File: config.mk
export PLATFORM = ihp-sg13g2
export DESIGN_NAME = phase_freq_est_flat
export DESIGN_NICKNAME = d
export VERILOG_FILES = /design/src/rtl/phase_freq_est_pkg.sv /design/src/rtl/phase_freq_est_if.sv /design/src/rtl/phase_freq_est_wrap_diff.sv /design/src/rtl/phase_freq_est.sv /design/src/flat_wrapper.sv
export SDC_FILE = /design/constraint.sdc
export NUM_CORES = 1
export LEC_CHECK = 0
export BUFFER_PORTS_ARGS = -buffer_cell sg13g2_buf_4
export CAP_MARGIN = 0
export CORE_MARGIN = 30
export CORE_UTILIZATION = 35
export CTS_CLUSTER_SIZE = 6
export DETAILED_ROUTE_END_ITERATION = 10
export SLEW_MARGIN = 15
export SYNTH_ARGS = -nofsm -noshare
export SYNTH_HDL_FRONTEND = slang
export SYNTH_SLANG_ARGS = --single-unit
File: constraint.sdc
create_clock -name clk -period 8 [get_ports clk]
set_input_delay 1.6 -clock clk [delete_from_list [all_inputs] [get_ports clk]]
set_output_delay 1.6 -clock clk [all_outputs]
set_load 0.01 [all_outputs]
File: src/rtl/phase_freq_est_pkg.sv
// Purpose : shared constants, FSM state and accumulator type for the phase-to-frequency estimator.
// Latency : n/a (declarations only).
// Backpres: n/a.
package phase_freq_pkg;

  localparam int WIDTH_DEF  = 16;     // phase/frequency word width, Q3.13 radians
  localparam int LOG2_N_DEF = 4;      // default averaging block of 16 differences
  localparam int PI_Q       = 25736;  // round(pi * 8192)
  localparam int TWO_PI_Q   = 2 * PI_Q;

  // Block sum of 2^LOG2_N wrapped differences plus a sign bit; cannot overflow
  // while every difference stays inside (-PI_Q, PI_Q].
  localparam int ACC_W_DEF = WIDTH_DEF + LOG2_N_DEF + 1;
  typedef logic signed [ACC_W_DEF-1:0] acc_t;

  // EMPTY: no previous phase held, the next sample only primes the differencer.
  typedef enum logic {
    EMPTY = 1'b0,
    RUN   = 1'b1
  } state_e;

endpackage

File: src/rtl/phase_freq_est_if.sv
// Purpose : phase-in / frequency-out stream bundle between atan2 and the demodulator.
// Latency : n/a (wires only).
// Backpres: none; the sink side has no ready, the source side is a one-cycle strobe.
// Ports   : sink_valid/sink_phase (upstream -> estimator),
//           source_valid/source_freq/source_wrap (estimator -> downstream).
interface phase_freq_est_if #(
  parameter int WIDTH = phase_freq_pkg::WIDTH_DEF
);

  logic                    sink_valid;
  logic signed [WIDTH-1:0] sink_phase;
  logic                    source_valid;
  logic signed [WIDTH-1:0] source_freq;
  logic                    source_wrap;

  // master: phase producer / frequency consumer; slave: the estimator itself
  modport master (
    output sink_valid,
    output sink_phase,
    input  source_valid,
    input  source_freq,
    input  source_wrap
  );

  modport slave (
    input  sink_valid,
    input  sink_phase,
    output source_valid,
    output source_freq,
    output source_wrap
  );

endinterface

File: src/rtl/phase_freq_est_wrap_diff.sv
// Purpose : first-difference of consecutive phase samples, wrapped into (-PI_Q, PI_Q].
// Latency : 1 cycle from accepted sample to registered d_o/d_vld_o.
// Backpres: none; a sample is taken every cycle in_vld_i is high.
// Ports   : clk, rst_n; in_vld_i/in_phase_i sample input; have_prev_i says prev_q is real;
//           d_o (WIDTH+2 signed), d_vld_o strobe, wrapped_o set when a 2*pi correction applied.
module phase_wrap_diff #(
  parameter int WIDTH = phase_freq_pkg::WIDTH_DEF,
  parameter int PI_Q  = phase_freq_pkg::PI_Q
) (
  input  logic                    clk,
  input  logic                    rst_n,
  input  logic                    in_vld_i,
  input  logic signed [WIDTH-1:0] in_phase_i,
  input  logic                    have_prev_i,
  output logic signed [WIDTH+1:0] d_o,
  output logic                    d_vld_o,
  output logic                    wrapped_o
);

  localparam int DW = WIDTH + 2;
  typedef logic signed [DW-1:0] dw_t;

  localparam dw_t PI_S     = dw_t'(PI_Q);
  localparam dw_t TWO_PI_S = dw_t'(2 * PI_Q);

  logic signed [WIDTH-1:0] prev_q;
  dw_t                     raw;
  dw_t                     d_d,   d_q;
  logic                    wrap_d, wrap_q;
  logic                    vld_d,  vld_q;

  // Two guard bits keep the raw difference exact even for out-of-range input,
  // so nothing downstream sees an overflowed or undefined value.
  always_comb begin
    raw    = dw_t'(in_phase_i) - dw_t'(prev_q);
    d_d    = raw;
    wrap_d = 1'b0;
    if (raw > PI_S) begin
      d_d    = raw - TWO_PI_S;
      wrap_d = 1'b1;
    end else if (raw <= -PI_S) begin
      // Exactly -pi lands here and is reported as +pi.
      d_d    = raw + TWO_PI_S;
      wrap_d = 1'b1;
    end
    vld_d = in_vld_i & have_prev_i;
  end

  always_ff @(posedge clk or negedge rst_n) begin
    if (!rst_n) begin
      prev_q <= '0;
      d_q    <= '0;
      wrap_q <= 1'b0;
      vld_q  <= 1'b0;
    end else begin
      vld_q <= vld_d;
      if (in_vld_i) begin
        prev_q <= in_phase_i;
        // d/wrap only mean something when vld_d is set; loading them anyway
        // keeps the enable simple and they are never consumed otherwise.
        d_q    <= d_d;
        wrap_q <= wrap_d;
      end
    end
  end

  assign d_o       = d_q;
  assign d_vld_o   = vld_q;
  assign wrapped_o = wrap_q;

endmodule

File: src/rtl/phase_freq_est.sv
// Purpose : block-averaged instantaneous frequency from a wrapped phase stream.
// Latency : 2 cycles from the sample that completes a block to source_valid.
// Backpres: none; accepts one sample per clock, gaps allowed, no stall.
// Ports   : clk, rst_n (async, active low); bus (slave modport): sink_valid/sink_phase in,
//           source_valid strobe, source_freq (rad/sample * 8192), source_wrap out.
module phase_freq_est #(
  parameter int WIDTH  = phase_freq_pkg::WIDTH_DEF,
  parameter int LOG2_N = phase_freq_pkg::LOG2_N_DEF,
  parameter int PI_Q   = phase_freq_pkg::PI_Q
) (
  input  logic              clk,
  input  logic              rst_n,
  phase_freq_est_if.slave   bus
);

  import phase_freq_pkg::*;

  localparam int ACC_W = WIDTH + LOG2_N + 1;
  localparam int DW    = WIDTH + 2;
  typedef logic signed [ACC_W-1:0] acc_w_t;

  // Half an LSB of the output, added before the arithmetic shift so that
  // ties round toward +infinity.
  localparam acc_w_t           RND  = acc_w_t'(1 << (LOG2_N - 1));
  localparam logic [LOG2_N-1:0] LAST = {LOG2_N{1'b1}};

  // ---------------------------------------------------------------- FSM
  state_e state_q, state_d;
  logic   have_prev;

  always_ff @(posedge clk or negedge rst_n) begin
    if (!rst_n) state_q <= EMPTY;
    else        state_q <= state_d;
  end

  always_comb begin
    state_d = state_q;
    if (state_q == EMPTY && bus.sink_valid) state_d = RUN;
  end

  always_comb begin
    have_prev = (state_q == RUN);
  end

  // ---------------------------------------------------------------- stage 1
  logic signed [DW-1:0] d;
  logic                 d_vld;
  logic                 d_wrapped;

  phase_wrap_diff #(
    .WIDTH (WIDTH),
    .PI_Q  (PI_Q)
  ) u_diff (
    .clk         (clk),
    .rst_n       (rst_n),
    .in_vld_i    (bus.sink_valid),
    .in_phase_i  (bus.sink_phase),
    .have_prev_i (have_prev),
    .d_o         (d),
    .d_vld_o     (d_vld),
    .wrapped_o   (d_wrapped)
  );

  // ---------------------------------------------------------------- stage 2
  acc_w_t                  sum_q,  sum_d;
  acc_w_t                  d_ext;
  acc_w_t                  total;
  logic [LOG2_N-1:0]       cnt_q,  cnt_d;
  logic                    wacc_q, wacc_d;
  logic                    vld_q,  vld_d;
  logic signed [WIDTH-1:0] freq_q, freq_d;
  logic                    wrap_q, wrap_d;

  always_comb begin
    d_ext  = acc_w_t'(d);
    total  = sum_q + d_ext + RND;
    sum_d  = sum_q;
    cnt_d  = cnt_q;
    wacc_d = wacc_q;
    vld_d  = 1'b0;
    freq_d = freq_q;
    wrap_d = wrap_q;
    if (d_vld) begin
      if (cnt_q == LAST) begin
        // The N-th difference goes straight into the output word rather than
        // through sum_q, so the block closes without an extra cycle.
        freq_d = WIDTH'(total >>> LOG2_N);
        wrap_d = wacc_q | d_wrapped;
        vld_d  = 1'b1;
        sum_d  = '0;
        cnt_d  = '0;
        wacc_d = 1'b0;
      end else begin
        sum_d  = sum_q + d_ext;
        cnt_d  = cnt_q + 1'b1;
        wacc_d = wacc_q | d_wrapped;
      end
    end
  end

  always_ff @(posedge clk or negedge rst_n) begin
    if (!rst_n) begin
      sum_q  <= '0;
      cnt_q  <= '0;
      wacc_q <= 1'b0;
      vld_q  <= 1'b0;
      freq_q <= '0;
      wrap_q <= 1'b0;
    end else begin
      sum_q  <= sum_d;
      cnt_q  <= cnt_d;
      wacc_q <= wacc_d;
      vld_q  <= vld_d;
      freq_q <= freq_d;
      wrap_q <= wrap_d;
    end
  end

  assign bus.source_valid = vld_q;
  assign bus.source_freq  = freq_q;
  assign bus.source_wrap  = wrap_q;

endmodule

File: src/flat_wrapper.sv
// flat-port wrapper written by rule: the top's interface ports become plain ports
module phase_freq_est_flat import phase_freq_pkg::*;
#(
  parameter int WIDTH  = phase_freq_pkg::WIDTH_DEF,
  parameter int LOG2_N = phase_freq_pkg::LOG2_N_DEF,
  parameter int PI_Q   = phase_freq_pkg::PI_Q
)
  (clk, rst_n, bus_sink_valid, bus_sink_phase, bus_source_valid, bus_source_freq, bus_source_wrap);
  phase_freq_est_if #(.WIDTH(WIDTH)) bus_i ();
  input  logic clk;
  input  logic rst_n;
  input wire logic [$bits(bus_i.sink_valid)-1:0] bus_sink_valid;
  input wire logic [$bits(bus_i.sink_phase)-1:0] bus_sink_phase;
  output wire logic [$bits(bus_i.source_valid)-1:0] bus_source_valid;
  output wire logic [$bits(bus_i.source_freq)-1:0] bus_source_freq;
  output wire logic [$bits(bus_i.source_wrap)-1:0] bus_source_wrap;
  assign bus_i.sink_valid = bus_sink_valid;
  assign bus_i.sink_phase = bus_sink_phase;
  assign bus_source_valid = bus_i.source_valid;
  assign bus_source_freq = bus_i.source_freq;
  assign bus_source_wrap = bus_i.source_wrap;
  phase_freq_est #(.WIDTH(WIDTH), .LOG2_N(LOG2_N), .PI_Q(PI_Q)) u_core (.clk(clk), .rst_n(rst_n), .bus(bus_i));
endmodule
==> results of run 1 <==
## critical path: stages
cell and delay [ps]:
buf_4 80, nand2b_1 90, a221oi_1 240, o21ai_1 270
a21o_1 250, a22oi_1 330, a21oi_1 220, o21ai_1 340
nand3_1 150, nor3_1 100, or4_1 210, buf_1 200
nand3_1 170, and4_1 130, a221oi_1 90, nand2_1 70
## cell usage in the layout (no fill, tap or decap), types with 16 or more instances in the layout
| cell type | n |
|---|---|
| nor2b_1 | 19 |
| or2_1 | 18 |
| a21o_1 | 19 |
| xor2_1 | 27 |
| mux2_1 | 28 |
| inv_1 | 39 |
| nand2b_1 | 32 |
| buf_4 | 36 |
| a21oi_1 | 50 |
| buf_1 | 45 |
| o21ai_1 | 107 |
| nand2_1 | 91 |
| nor3_1 | 23 |
| buf_16 | 16 |
| a22oi_1 | 17 |
| nor2_1 | 76 |
| dfrbpq_1 | 78 |
| nand3_1 | 36 |
| xnor2_1 | 50 |
## power groups by stage
stage | sequential, mW | clock [mW] | combinational [mW]
after floorplan | 0.774 | 0 | 0.772
after global placement | 0.820 | 0 | 0.901
after detailed placement | 0.823 | 0 | 0.914
after CTS | 0.820 | 0.435 | 0.918
after global routing | 0.836 | 0.455 | 1.03
final | 0.818 | 0.427 | 0.915
## final timing paths
path / startpoint / endpoint / depth (start not counted)
worst min-delay path: u_core.have_prev$_DFFE_PN0P_ / u_core.u_diff.d_vld_o$_DFF_PN0_ / 1
min in group asynchronous: rst_n / u_core.u_diff.prev_q[10]$_DFFE_PN0P_ / 1
worst min register to register: u_core.have_prev$_DFFE_PN0P_ / u_core.u_diff.d_vld_o$_DFF_PN0_ / 1
worst max register to register: u_core.u_diff.prev_q[1]$_DFFE_PN0P_ / u_core.u_diff.d_o[6]$_DFFE_PN0P_ / 15
worst max-delay path: bus_sink_phase[1] / u_core.u_diff.d_o[6]$_DFFE_PN0P_ / 16
max in group asynchronous: rst_n / u_core.sum_q[5]$_DFFE_PN0P_ / 5
## flip-flops by register name (all words and copies together) (netlist names), 4 cells and up
| register | cells |
|---|---|
| u_core.sum_q | 20 |
| u_core.bus.source_freq | 16 |
| u_core.u_diff.d_o | 16 |
| u_core.u_diff.prev_q | 16 |
| u_core.cnt_q | 4 |
## area by class of cell
cell class	instances	area, sq um	share of cell area, %
clock buffer	17	749	6.00
clock inverter	2	10.9	0.0872
inverter	38	209	1.67
multi-input combinational	676	6850	54.8
sequential	78	3820	30.6
timing repair buffer	81	849	6.80
## metal layers
metal   vias up  share of wire [%]
Metal1     3053                  -
Metal2     2593                 49
Metal3       91                 49
Metal4        2                1.9
Metal5        -               0.11
## cell families (layout without fill, tap and decap cells)
group / count (synthesis) / count (layout) / share of synthesized area (%)
xor+xnor: 77 / 77 / 9.73
buf+inv: 108 / 138 / 7.15
simple gates: 362 / 362 / 27.3
mux: 28 / 28 / 4.42
flops: 78 / 78 / 33.3
compound gates: 209 / 209 / 18.1
## metrics by stage
step                      hold slack [ps]  setup WS, ps  instance area [sq um]  total power, mW
after global placement                260          3500                  11700             1.72
after CTS                             283          3670                  12500             2.17
after detailed placement              271          3370                  11700             1.74
after floorplan                       258          4230                  11500             1.55
final                                 279          3620                  12500             2.16
after global routing                  294          3290                  12500             2.32
==> results.json, run 1 <==
{
  "first_global_vias": 5706,
  "grt_max_degree": 17,
  "violations": "fanout limit",
  "initial_utilization_pct": 35.7,
  "fin_crit_ps": 4380,
  "rsz0062_at_grt": "no",
  "utilization_pct": 38.8,
  "grt_pass1_wl_um": 33200,
  "skew_ps": 12.5,
  "max-vdd-ir-drop_mv": 3.20,
  "synth_nets": 881,
  "drc": 0,
  "fin_cells": 892,
  "critPathMaxFanout": 8,
  "clk_latency_ps": 300,
  "drtIter0Drc": 203,
  "grt_overflow": 0,
  "io_pins": 37,
  "cellInternalPower_mw": 1.42,
  "cts_setup_buffers": 0,
  "tightest_slew_ps": 472,
  "fillers": 2086,
  "synthTopCellsByArea": "dfrbpq_1, o21ai_1, xnor2_1",
  "netlist_instances": 862,
  "leakage_nw": 1290,
  "avgSynthCellArea_sq_um": 13.3,
  "antenna_left": 0,
  "htreeDepth": 4,
  "chipWidth_um": 241,
  "status": "complete, but fails checks",
  "post-route-period-util_pct": 54.8,
  "cap_violations": 0,
  "ys_seq_elements": 78,
  "place_hpwl_um": 15700,
  "port_buffers": 36,
  "root_buffer": "buf_8",
  "end_kind": "flop",
  "placed_cells": 873,
  "wl_metal4_um": 379,
  "clock.fmax_mhz": 228,
  "critPathKind": "primary input to flop",
  "antenna_found_initial": 0,
  "required_ps": 8180,
  "clock_power_share_pct": 19.8,
  "fp-row-count": 47,
  "clockBufferDepth": 2,
  "swShare_pct": 34.1,
  "syn-cell-area_sq_mm": 0.0115,
  "cts_tree": "done",
  "vias": 5739,
  "yosysWarnings": 1,
  "netSwitchingPower_uw": 736,
  "grt.total_usage_pct": 4.68,
  "die_area_sq_mm": 0.0582,
  "cts_hold_buf": 0,
  "die-height_um": 241,
  "synthFlopType": "dfrbpq_1",
  "slew_headroom_pct": 81.2,
  "grt_use_metal2_pct": 10.6,
  "use_metal4_pct": 0,
  "cts-resized-gates": 0,
  "cts.clk_slew.worst_paths_ps": 30,
  "synth_top_area_share_pct": 33.3,
  "fin_nets": 911,
  "routedWlPerCell_um": 22.4,
  "arrival_ps": 4560,
  "gr-usage-metal3_pct": 8.28,
  "r2r_setup_slack_ps": 4760,
  "synth.distinct_cells": 34,
  "post-synth-top-count-cell": "o21ai_1",
  "dr_wl_metal3_um": 9680,
  "grt_busiest_layer": "Metal2",
  "core_sq_mm": 0.0321,
  "ys_seq_area_share_pct": 33.3,
  "yosysTopAreaCell": "dfrbpq_1",
  "drv_fanout": 1,
  "start_kind": "primary input",
  "diodes": 0,
  "min_path_type": "flop to flop",
  "powerDensity_mw_per_mm2": 173,
  "setup_viol": 0,
  "via_per_inst": 6.43,
  "synth_common_cells": "o21ai_1, nand2_1, dfrbpq_1, nor2_1",
  "gp_congestion": 0.501,
  "wl_metal2_um": 9870,
  "drt-pass1-iter-count": 4,
  "tap_cells": 0,
  "numClockSinks": 78,
  "wl_um": 20000,
  "numCtsBuffers": 17,
  "seqPwrFrac_pct": 37.9,
  "area_growth_pct": 8.67,
  "final_hold_viol_count": 0,
  "drive_gt1_share_pct": 6.84,
  "fin_setup_tns_ps": 0,
  "p_comb_share_pct": 42.4,
  "slew_violations": 0
}
Note: power is estimated with default switching activity, not from simulation.
==> run 2: changes to the inputs <==
==> constraint.sdc (replaced) <==
create_clock -name clk -period 3.8 [get_ports clk]
set_input_delay 0.76 -clock clk [delete_from_list [all_inputs] [get_ports clk]]
set_output_delay 0.76 -clock clk [all_outputs]
set_load 0.01 [all_outputs]
==> results.json, run 2 (synthesis results as in run 1) <==
{
  "end_kind": "flop",
  "antenna_found_initial": 0,
  "clock.fmax_mhz": 307,
  "slew_violations": 0,
  "fin_crit_ps": 3250,
  "wl_metal2_um": 10100,
  "grt_max_degree": 17,
  "most-common-layout-cells": "o21ai_1, nand2_1, dfrbpq_1, nor2_1",
  "drc": 0,
  "cts_hold_buf": 0,
  "cap_violations": 0,
  "diodes": 0,
  "cts_setup_buffers": 0,
  "antenna_left": 0,
  "core_sq_mm": 0.0321,
  "chipWidth_um": 241,
  "utilization_pct": 38.9,
  "vias": 5674,
  "initial_utilization_pct": 35.7,
  "arrival_ps": 3420,
  "grt_pass1_wl_um": 33000,
  "layout_commonest_cell": "o21ai_1",
  "setup_viol": 0,
  "critPathMaxFanout": 7,
  "required_ps": 3970,
  "wl_um": 20000,
  "dr_wl_metal3_um": 9750,
  "root_buffer": "buf_8",
  "placed_cells": 877,
  "port_buffers": 36,
  "fin_setup_tns_ps": 0,
  "numClockSinks": 78,
  "largest_register_ffs": 20,
  "max-vdd-ir-drop_mv": 5.99,
  "drive_gt1_share_pct": 7.03,
  "gp_congestion": 0.500,
  "htreeDepth": 4,
  "cts-resized-gates": 0,
  "final_hold_viol_count": 0,
  "drtIter0Drc": 225,
  "tightest_slew_ps": 485,
  "critPathKind": "flop to flop",
  "first_global_vias": 5729,
  "violations": "fanout limit",
  "leakage_nw": 1280,
  "area_growth_pct": 8.95,
  "place_hpwl_um": 15700,
  "io_pins": 37,
  "cts.clk_slew.worst_paths_ps": 30,
  "drv_fanout": 1,
  "min_path_type": "flop to flop",
  "dpl_cell_area_sq_mm": 0.0118,
  "grt.total_usage_pct": 4.66,
  "fin_cells": 896,
  "clockBufferDepth": 2,
  "tap_cells": 0,
  "powerDensity_mw_per_mm2": 364,
  "numCtsBuffers": 17,
  "grt_overflow": 0,
  "fin_nets": 915,
  "post-route-period-util_pct": 85.6,
  "slew_headroom_pct": 80.7,
  "rsz0062_at_grt": "no",
  "final_area_sq_mm": 0.0125,
  "start_kind": "flop",
  "fp-row-count": 47,
  "die-height_um": 241,
  "routedWlPerCell_um": 22.4,
  "wl_metal4_um": 186,
  "drt-pass1-iter-count": 5,
  "top_register": "u_core.sum_q",
  "power_mw": 4.56,
  "skew_ps": 13.0,
  "cts_tree": "done",
  "via_per_inst": 6.33,
  "status": "complete, but fails checks",
  "die_area_sq_mm": 0.0582,
  "clk_latency_ps": 300
}
run 2: metrics by stage:
step                      setup WS (ps)  hold slack [ps]
after floorplan                     870              258
after global placement              521              269
after detailed placement            403              270
after CTS                           528              281
after global routing                293              291
final                               547              283
run 2: power breakdown:
part	total (mW)	internal (mW)	switching [mW]
clock network	0.904	0.631	0.272
registers	1.72	1.52	0.202
logic	1.93	0.848	1.08
run 2: cell type report:
class                      count  area [sq um]
clock buffer                  17           749
multi-input combinational    676          6850
timing repair buffer          85           882
sequential                    78          3820
clock inverter                 2          10.9
fill                        2086         19600
inverter                      38           209
run 2: critical path, stage by stage (launching register included):
cell	delay, ps
dfrbpq_1	210
a22oi_1	140
or3_2	160
nand2_2	90
a221oi_1	400
a221oi_1	370
a21o_1	190
a221oi_1	270
nand4_1	270
or3_1	270
nand3b_1	330
a21oi_1	140
a21o_1	120
a22oi_1	80
o21ai_1	90
run 2: routing by layer:
layer,vias to the layer above,part of all wire [%],GRT usage [%]
Metal1,3068,-,-
Metal3,56,49,8.40
Metal4,0,0.93,0
Metal2,2550,50,10.4
Metal5,-,0,0
run 2: worst paths after layout:
check / from / endpoint / slack (ps) / cells after the start
hold / removal: u_core.bus.source_freq[0]$_DFFE_PN0P_ / u_core.bus.source_freq[0]$_DFFE_PN0P_ / 280 / 2
setup / recovery: u_core.u_diff.d_o[1]$_DFFE_PN0P_ / u_core.bus.source_freq[14]$_DFFE_PN0P_ / 550 / 14
max in group asynchronous: rst_n / u_core.sum_q[13]$_DFFE_PN0P_ / 2240 / 5
hold reg to reg: u_core.bus.source_freq[0]$_DFFE_PN0P_ / u_core.bus.source_freq[0]$_DFFE_PN0P_ / 280 / 2
min in group asynchronous: rst_n / u_core.u_diff.prev_q[10]$_DFFE_PN0P_ / 660 / 1
setup reg to reg: u_core.u_diff.d_o[1]$_DFFE_PN0P_ / u_core.bus.source_freq[14]$_DFFE_PN0P_ / 550 / 14
==> run 3: changes to the inputs <==
--- a/config.mk
+++ b/config.mk
@@ -11,7 +11,9 @@
 export CORE_UTILIZATION = 35
 export CTS_CLUSTER_SIZE = 6
 export DETAILED_ROUTE_END_ITERATION = 10
+export MAX_ROUTING_LAYER = Metal4
 export SLEW_MARGIN = 15
 export SYNTH_ARGS = -nofsm -noshare
 export SYNTH_HDL_FRONTEND = slang
+export SYNTH_HIERARCHICAL = 1
 export SYNTH_SLANG_ARGS = --single-unit
==> results.json, run 3 <==
{
  "cts_setup_buffers": 0,
  "fin_cells": 1043,
  "drtIter0Drc": 256,
  "synth_common_cells": "o21ai_1, nand2_1, dfrbpq_1, nor2_1, a21oi_1",
  "grt_max_degree": 17,
  "drc": 0,
  "fin_setup_tns_ps": 0,
  "setup_viol": 0,
  "most-common-layout-cells": "o21ai_1, nand2_1, dfrbpq_1, nor2_1, a21oi_1",
  "yosysWarnings": 5,
  "power_mw": 5.05,
  "ys_seq_area_share_pct": 28.3,
  "leakage_nw": 1530,
  "min_path_type": "flop to flop",
  "layout_commonest_cell": "o21ai_1",
  "rsz0062_at_grt": "no",
  "max_stage_delay_ps": 280,
  "gp_congestion": 0.603,
  "fillers": 2444,
  "skew_ps": 13.6,
  "root_buffer": "buf_8",
  "first_global_vias": 6695,
  "fin_nets": 1062,
  "clk_latency_ps": 300,
  "via_per_inst": 6.58,
  "place_hpwl_um": 19300,
  "yosysTopAreaCell": "dfrbpq_1",
  "drt-pass1-iter-count": 4,
  "final_hold_viol_count": 0,
  "tightest_slew_ps": 431,
  "critPathMaxFanout": 8,
  "routedWlPerCell_um": 23.3,
  "final_area_sq_mm": 0.0143,
  "fin_crit_ps": 3110,
  "crit_chain": "buf_4 > xor2_1 > nor3_2 > a221oi_1 > buf_1 > a21o_1 > nand4_1 > a22oi_1 > xor2_1 > a221oi_1 > nor3_2 > a221oi_1 > o21ai_1 > a21o_1 > nand4_1",
  "status": "complete, but fails checks",
  "initial_utilization_pct": 35.8,
  "ys_seq_elements": 78,
  "synth_top_area_share_pct": 28.3,
  "port_buffers": 36,
  "cap_violations": 0,
  "required_ps": 3970,
  "slew_headroom_pct": 82.8,
  "drive_gt1_share_pct": 8.72,
  "grt_pass1_wl_um": 39300,
  "tap_cells": 0,
  "wl_um": 24300,
  "end_kind": "flop",
  "wl_metal2_um": 12300,
  "violations": "fanout limit",
  "wl_metal4_um": 411,
  "cts.clk_slew.worst_paths_ps": 30,
  "antenna_left": 0,
  "io_pins": 37,
  "max-vdd-ir-drop_mv": 6.59,
  "synthTopCellsByArea": "dfrbpq_1, o21ai_1, xnor2_1",
  "path_delay_family": "compound AO/OA/AOI/OAI gates",
  "avgSynthCellArea_sq_um": 13.4,
  "cts-resized-gates": 0,
  "clockBufferDepth": 2,
  "cts_tree": "done",
  "die-height_um": 257,
  "vias": 6863,
  "post-route-period-util_pct": 81.9,
  "grt.total_usage_pct": 6.73,
  "dpl_cell_area_sq_mm": 0.0135,
  "dr_wl_metal3_um": 11600,
  "top_register": "u_core/sum_q",
  "placed_cells": 1024,
  "chipWidth_um": 257,
  "drv_fanout": 1,
  "diodes": 0,
  "start_kind": "primary input",
  "timing.hold.ws_ps": 277,
  "cpMostUsedCell": "a221oi_1",
  "critPathKind": "primary input to flop",
  "cp_slowest_cell": "a221oi_1",
  "cts_hold_buf": 0,
  "cp_num_buf_inv": 2,
  "synth_nets": 1025,
  "powerDensity_mw_per_mm2": 354,
  "antenna_found_initial": 0,
  "synthFlopType": "dfrbpq_1",
  "core_sq_mm": 0.0378,
  "netlist_instances": 1006,
  "grt_overflow": 0,
  "htreeDepth": 4,
  "arrival_ps": 3280,
  "synth.distinct_cells": 42,
  "area_growth_pct": 5.64,
  "syn-cell-area_sq_mm": 0.0135,
  "slew_violations": 0,
  "largest_register_ffs": 20,
  "numCtsBuffers": 17,
  "post-synth-top-count-cell": "o21ai_1",
  "fp-row-count": 51,
  "clock.fmax_mhz": 321,
  "die_area_sq_mm": 0.0658,
  "numClockSinks": 78
}
==> run 3: cell type report <==
cell class	count	area (sq um)	area share, %
Sequential cell	78	3820	26.8
Clock inverter	2	10.9	0.0762
Multi-Input combinational cell	795	8430	59.1
Clock buffer	17	749	5.25
Inverter	55	307	2.15
Timing Repair Buffer	96	958	6.71
==> run 3: cells by family (layout without fill, tap and decap cells) <==
family	count (synthesis)	count (layout)	synth area share [%]
AOI/OAI and AO/OA	271	271	21.2
xor gates and xnor gates	78	78	8.38
buffers and inverters	133	170	9.34
DFF	78	78	28.3
muxes	28	28	3.77
and+or+nand+nor	418	418	29.0
==> run 3: where the power goes <==
group | internal [mW] | switching [mW]
clock | 0.631 | 0.283
sequential | 1.53 | 0.211
combinational | 1.03 | 1.36
total | 3.19 | 1.86
==> run 3: path summary, 6_finish.rpt <==
check	from	to	slack, ps	depth (start not counted)
max in group asynchronous	rst_n	u_core/u_diff/d_o[5]$_DFFE_PN0P_	2370	4
max	bus_sink_phase[5]	u_core/u_diff/d_o[7]$_DFFE_PN0P_	690	15
max reg2reg	u_core/u_diff/d_o[2]$_DFFE_PN0P_	u_core/bus.source_freq[14]$_DFFE_PN0P_	810	14
min in group asynchronous	rst_n	u_core/sum_q[2]$_DFFE_PN0P_	670	1
min reg2reg	u_core/have_prev$_DFFE_PN0P_	u_core/u_diff/d_vld_o$_DFF_PN0_	280	1
min	u_core/have_prev$_DFFE_PN0P_	u_core/u_diff/d_vld_o$_DFF_PN0_	280	1
==> run 3: per-stage QoR <==
step | worst slack, ps | utilization [%]
floorplan | 897 | -
global placement | 460 | 35.8
detailed placement | 409 | 35.8
CTS | 732 | 37.8
global route | 479 | 37.8
finish | 686 | 37.8
==> run 3: metal layers <==
metal   track usage (%)  vias to the layer above  part of all wire, %
Metal5                -                        -                    0
Metal3             8.56                       92                   48
Metal1                -                     3665                    -
Metal4                0                        0                  1.7
Metal2             11.1                     3106                   50
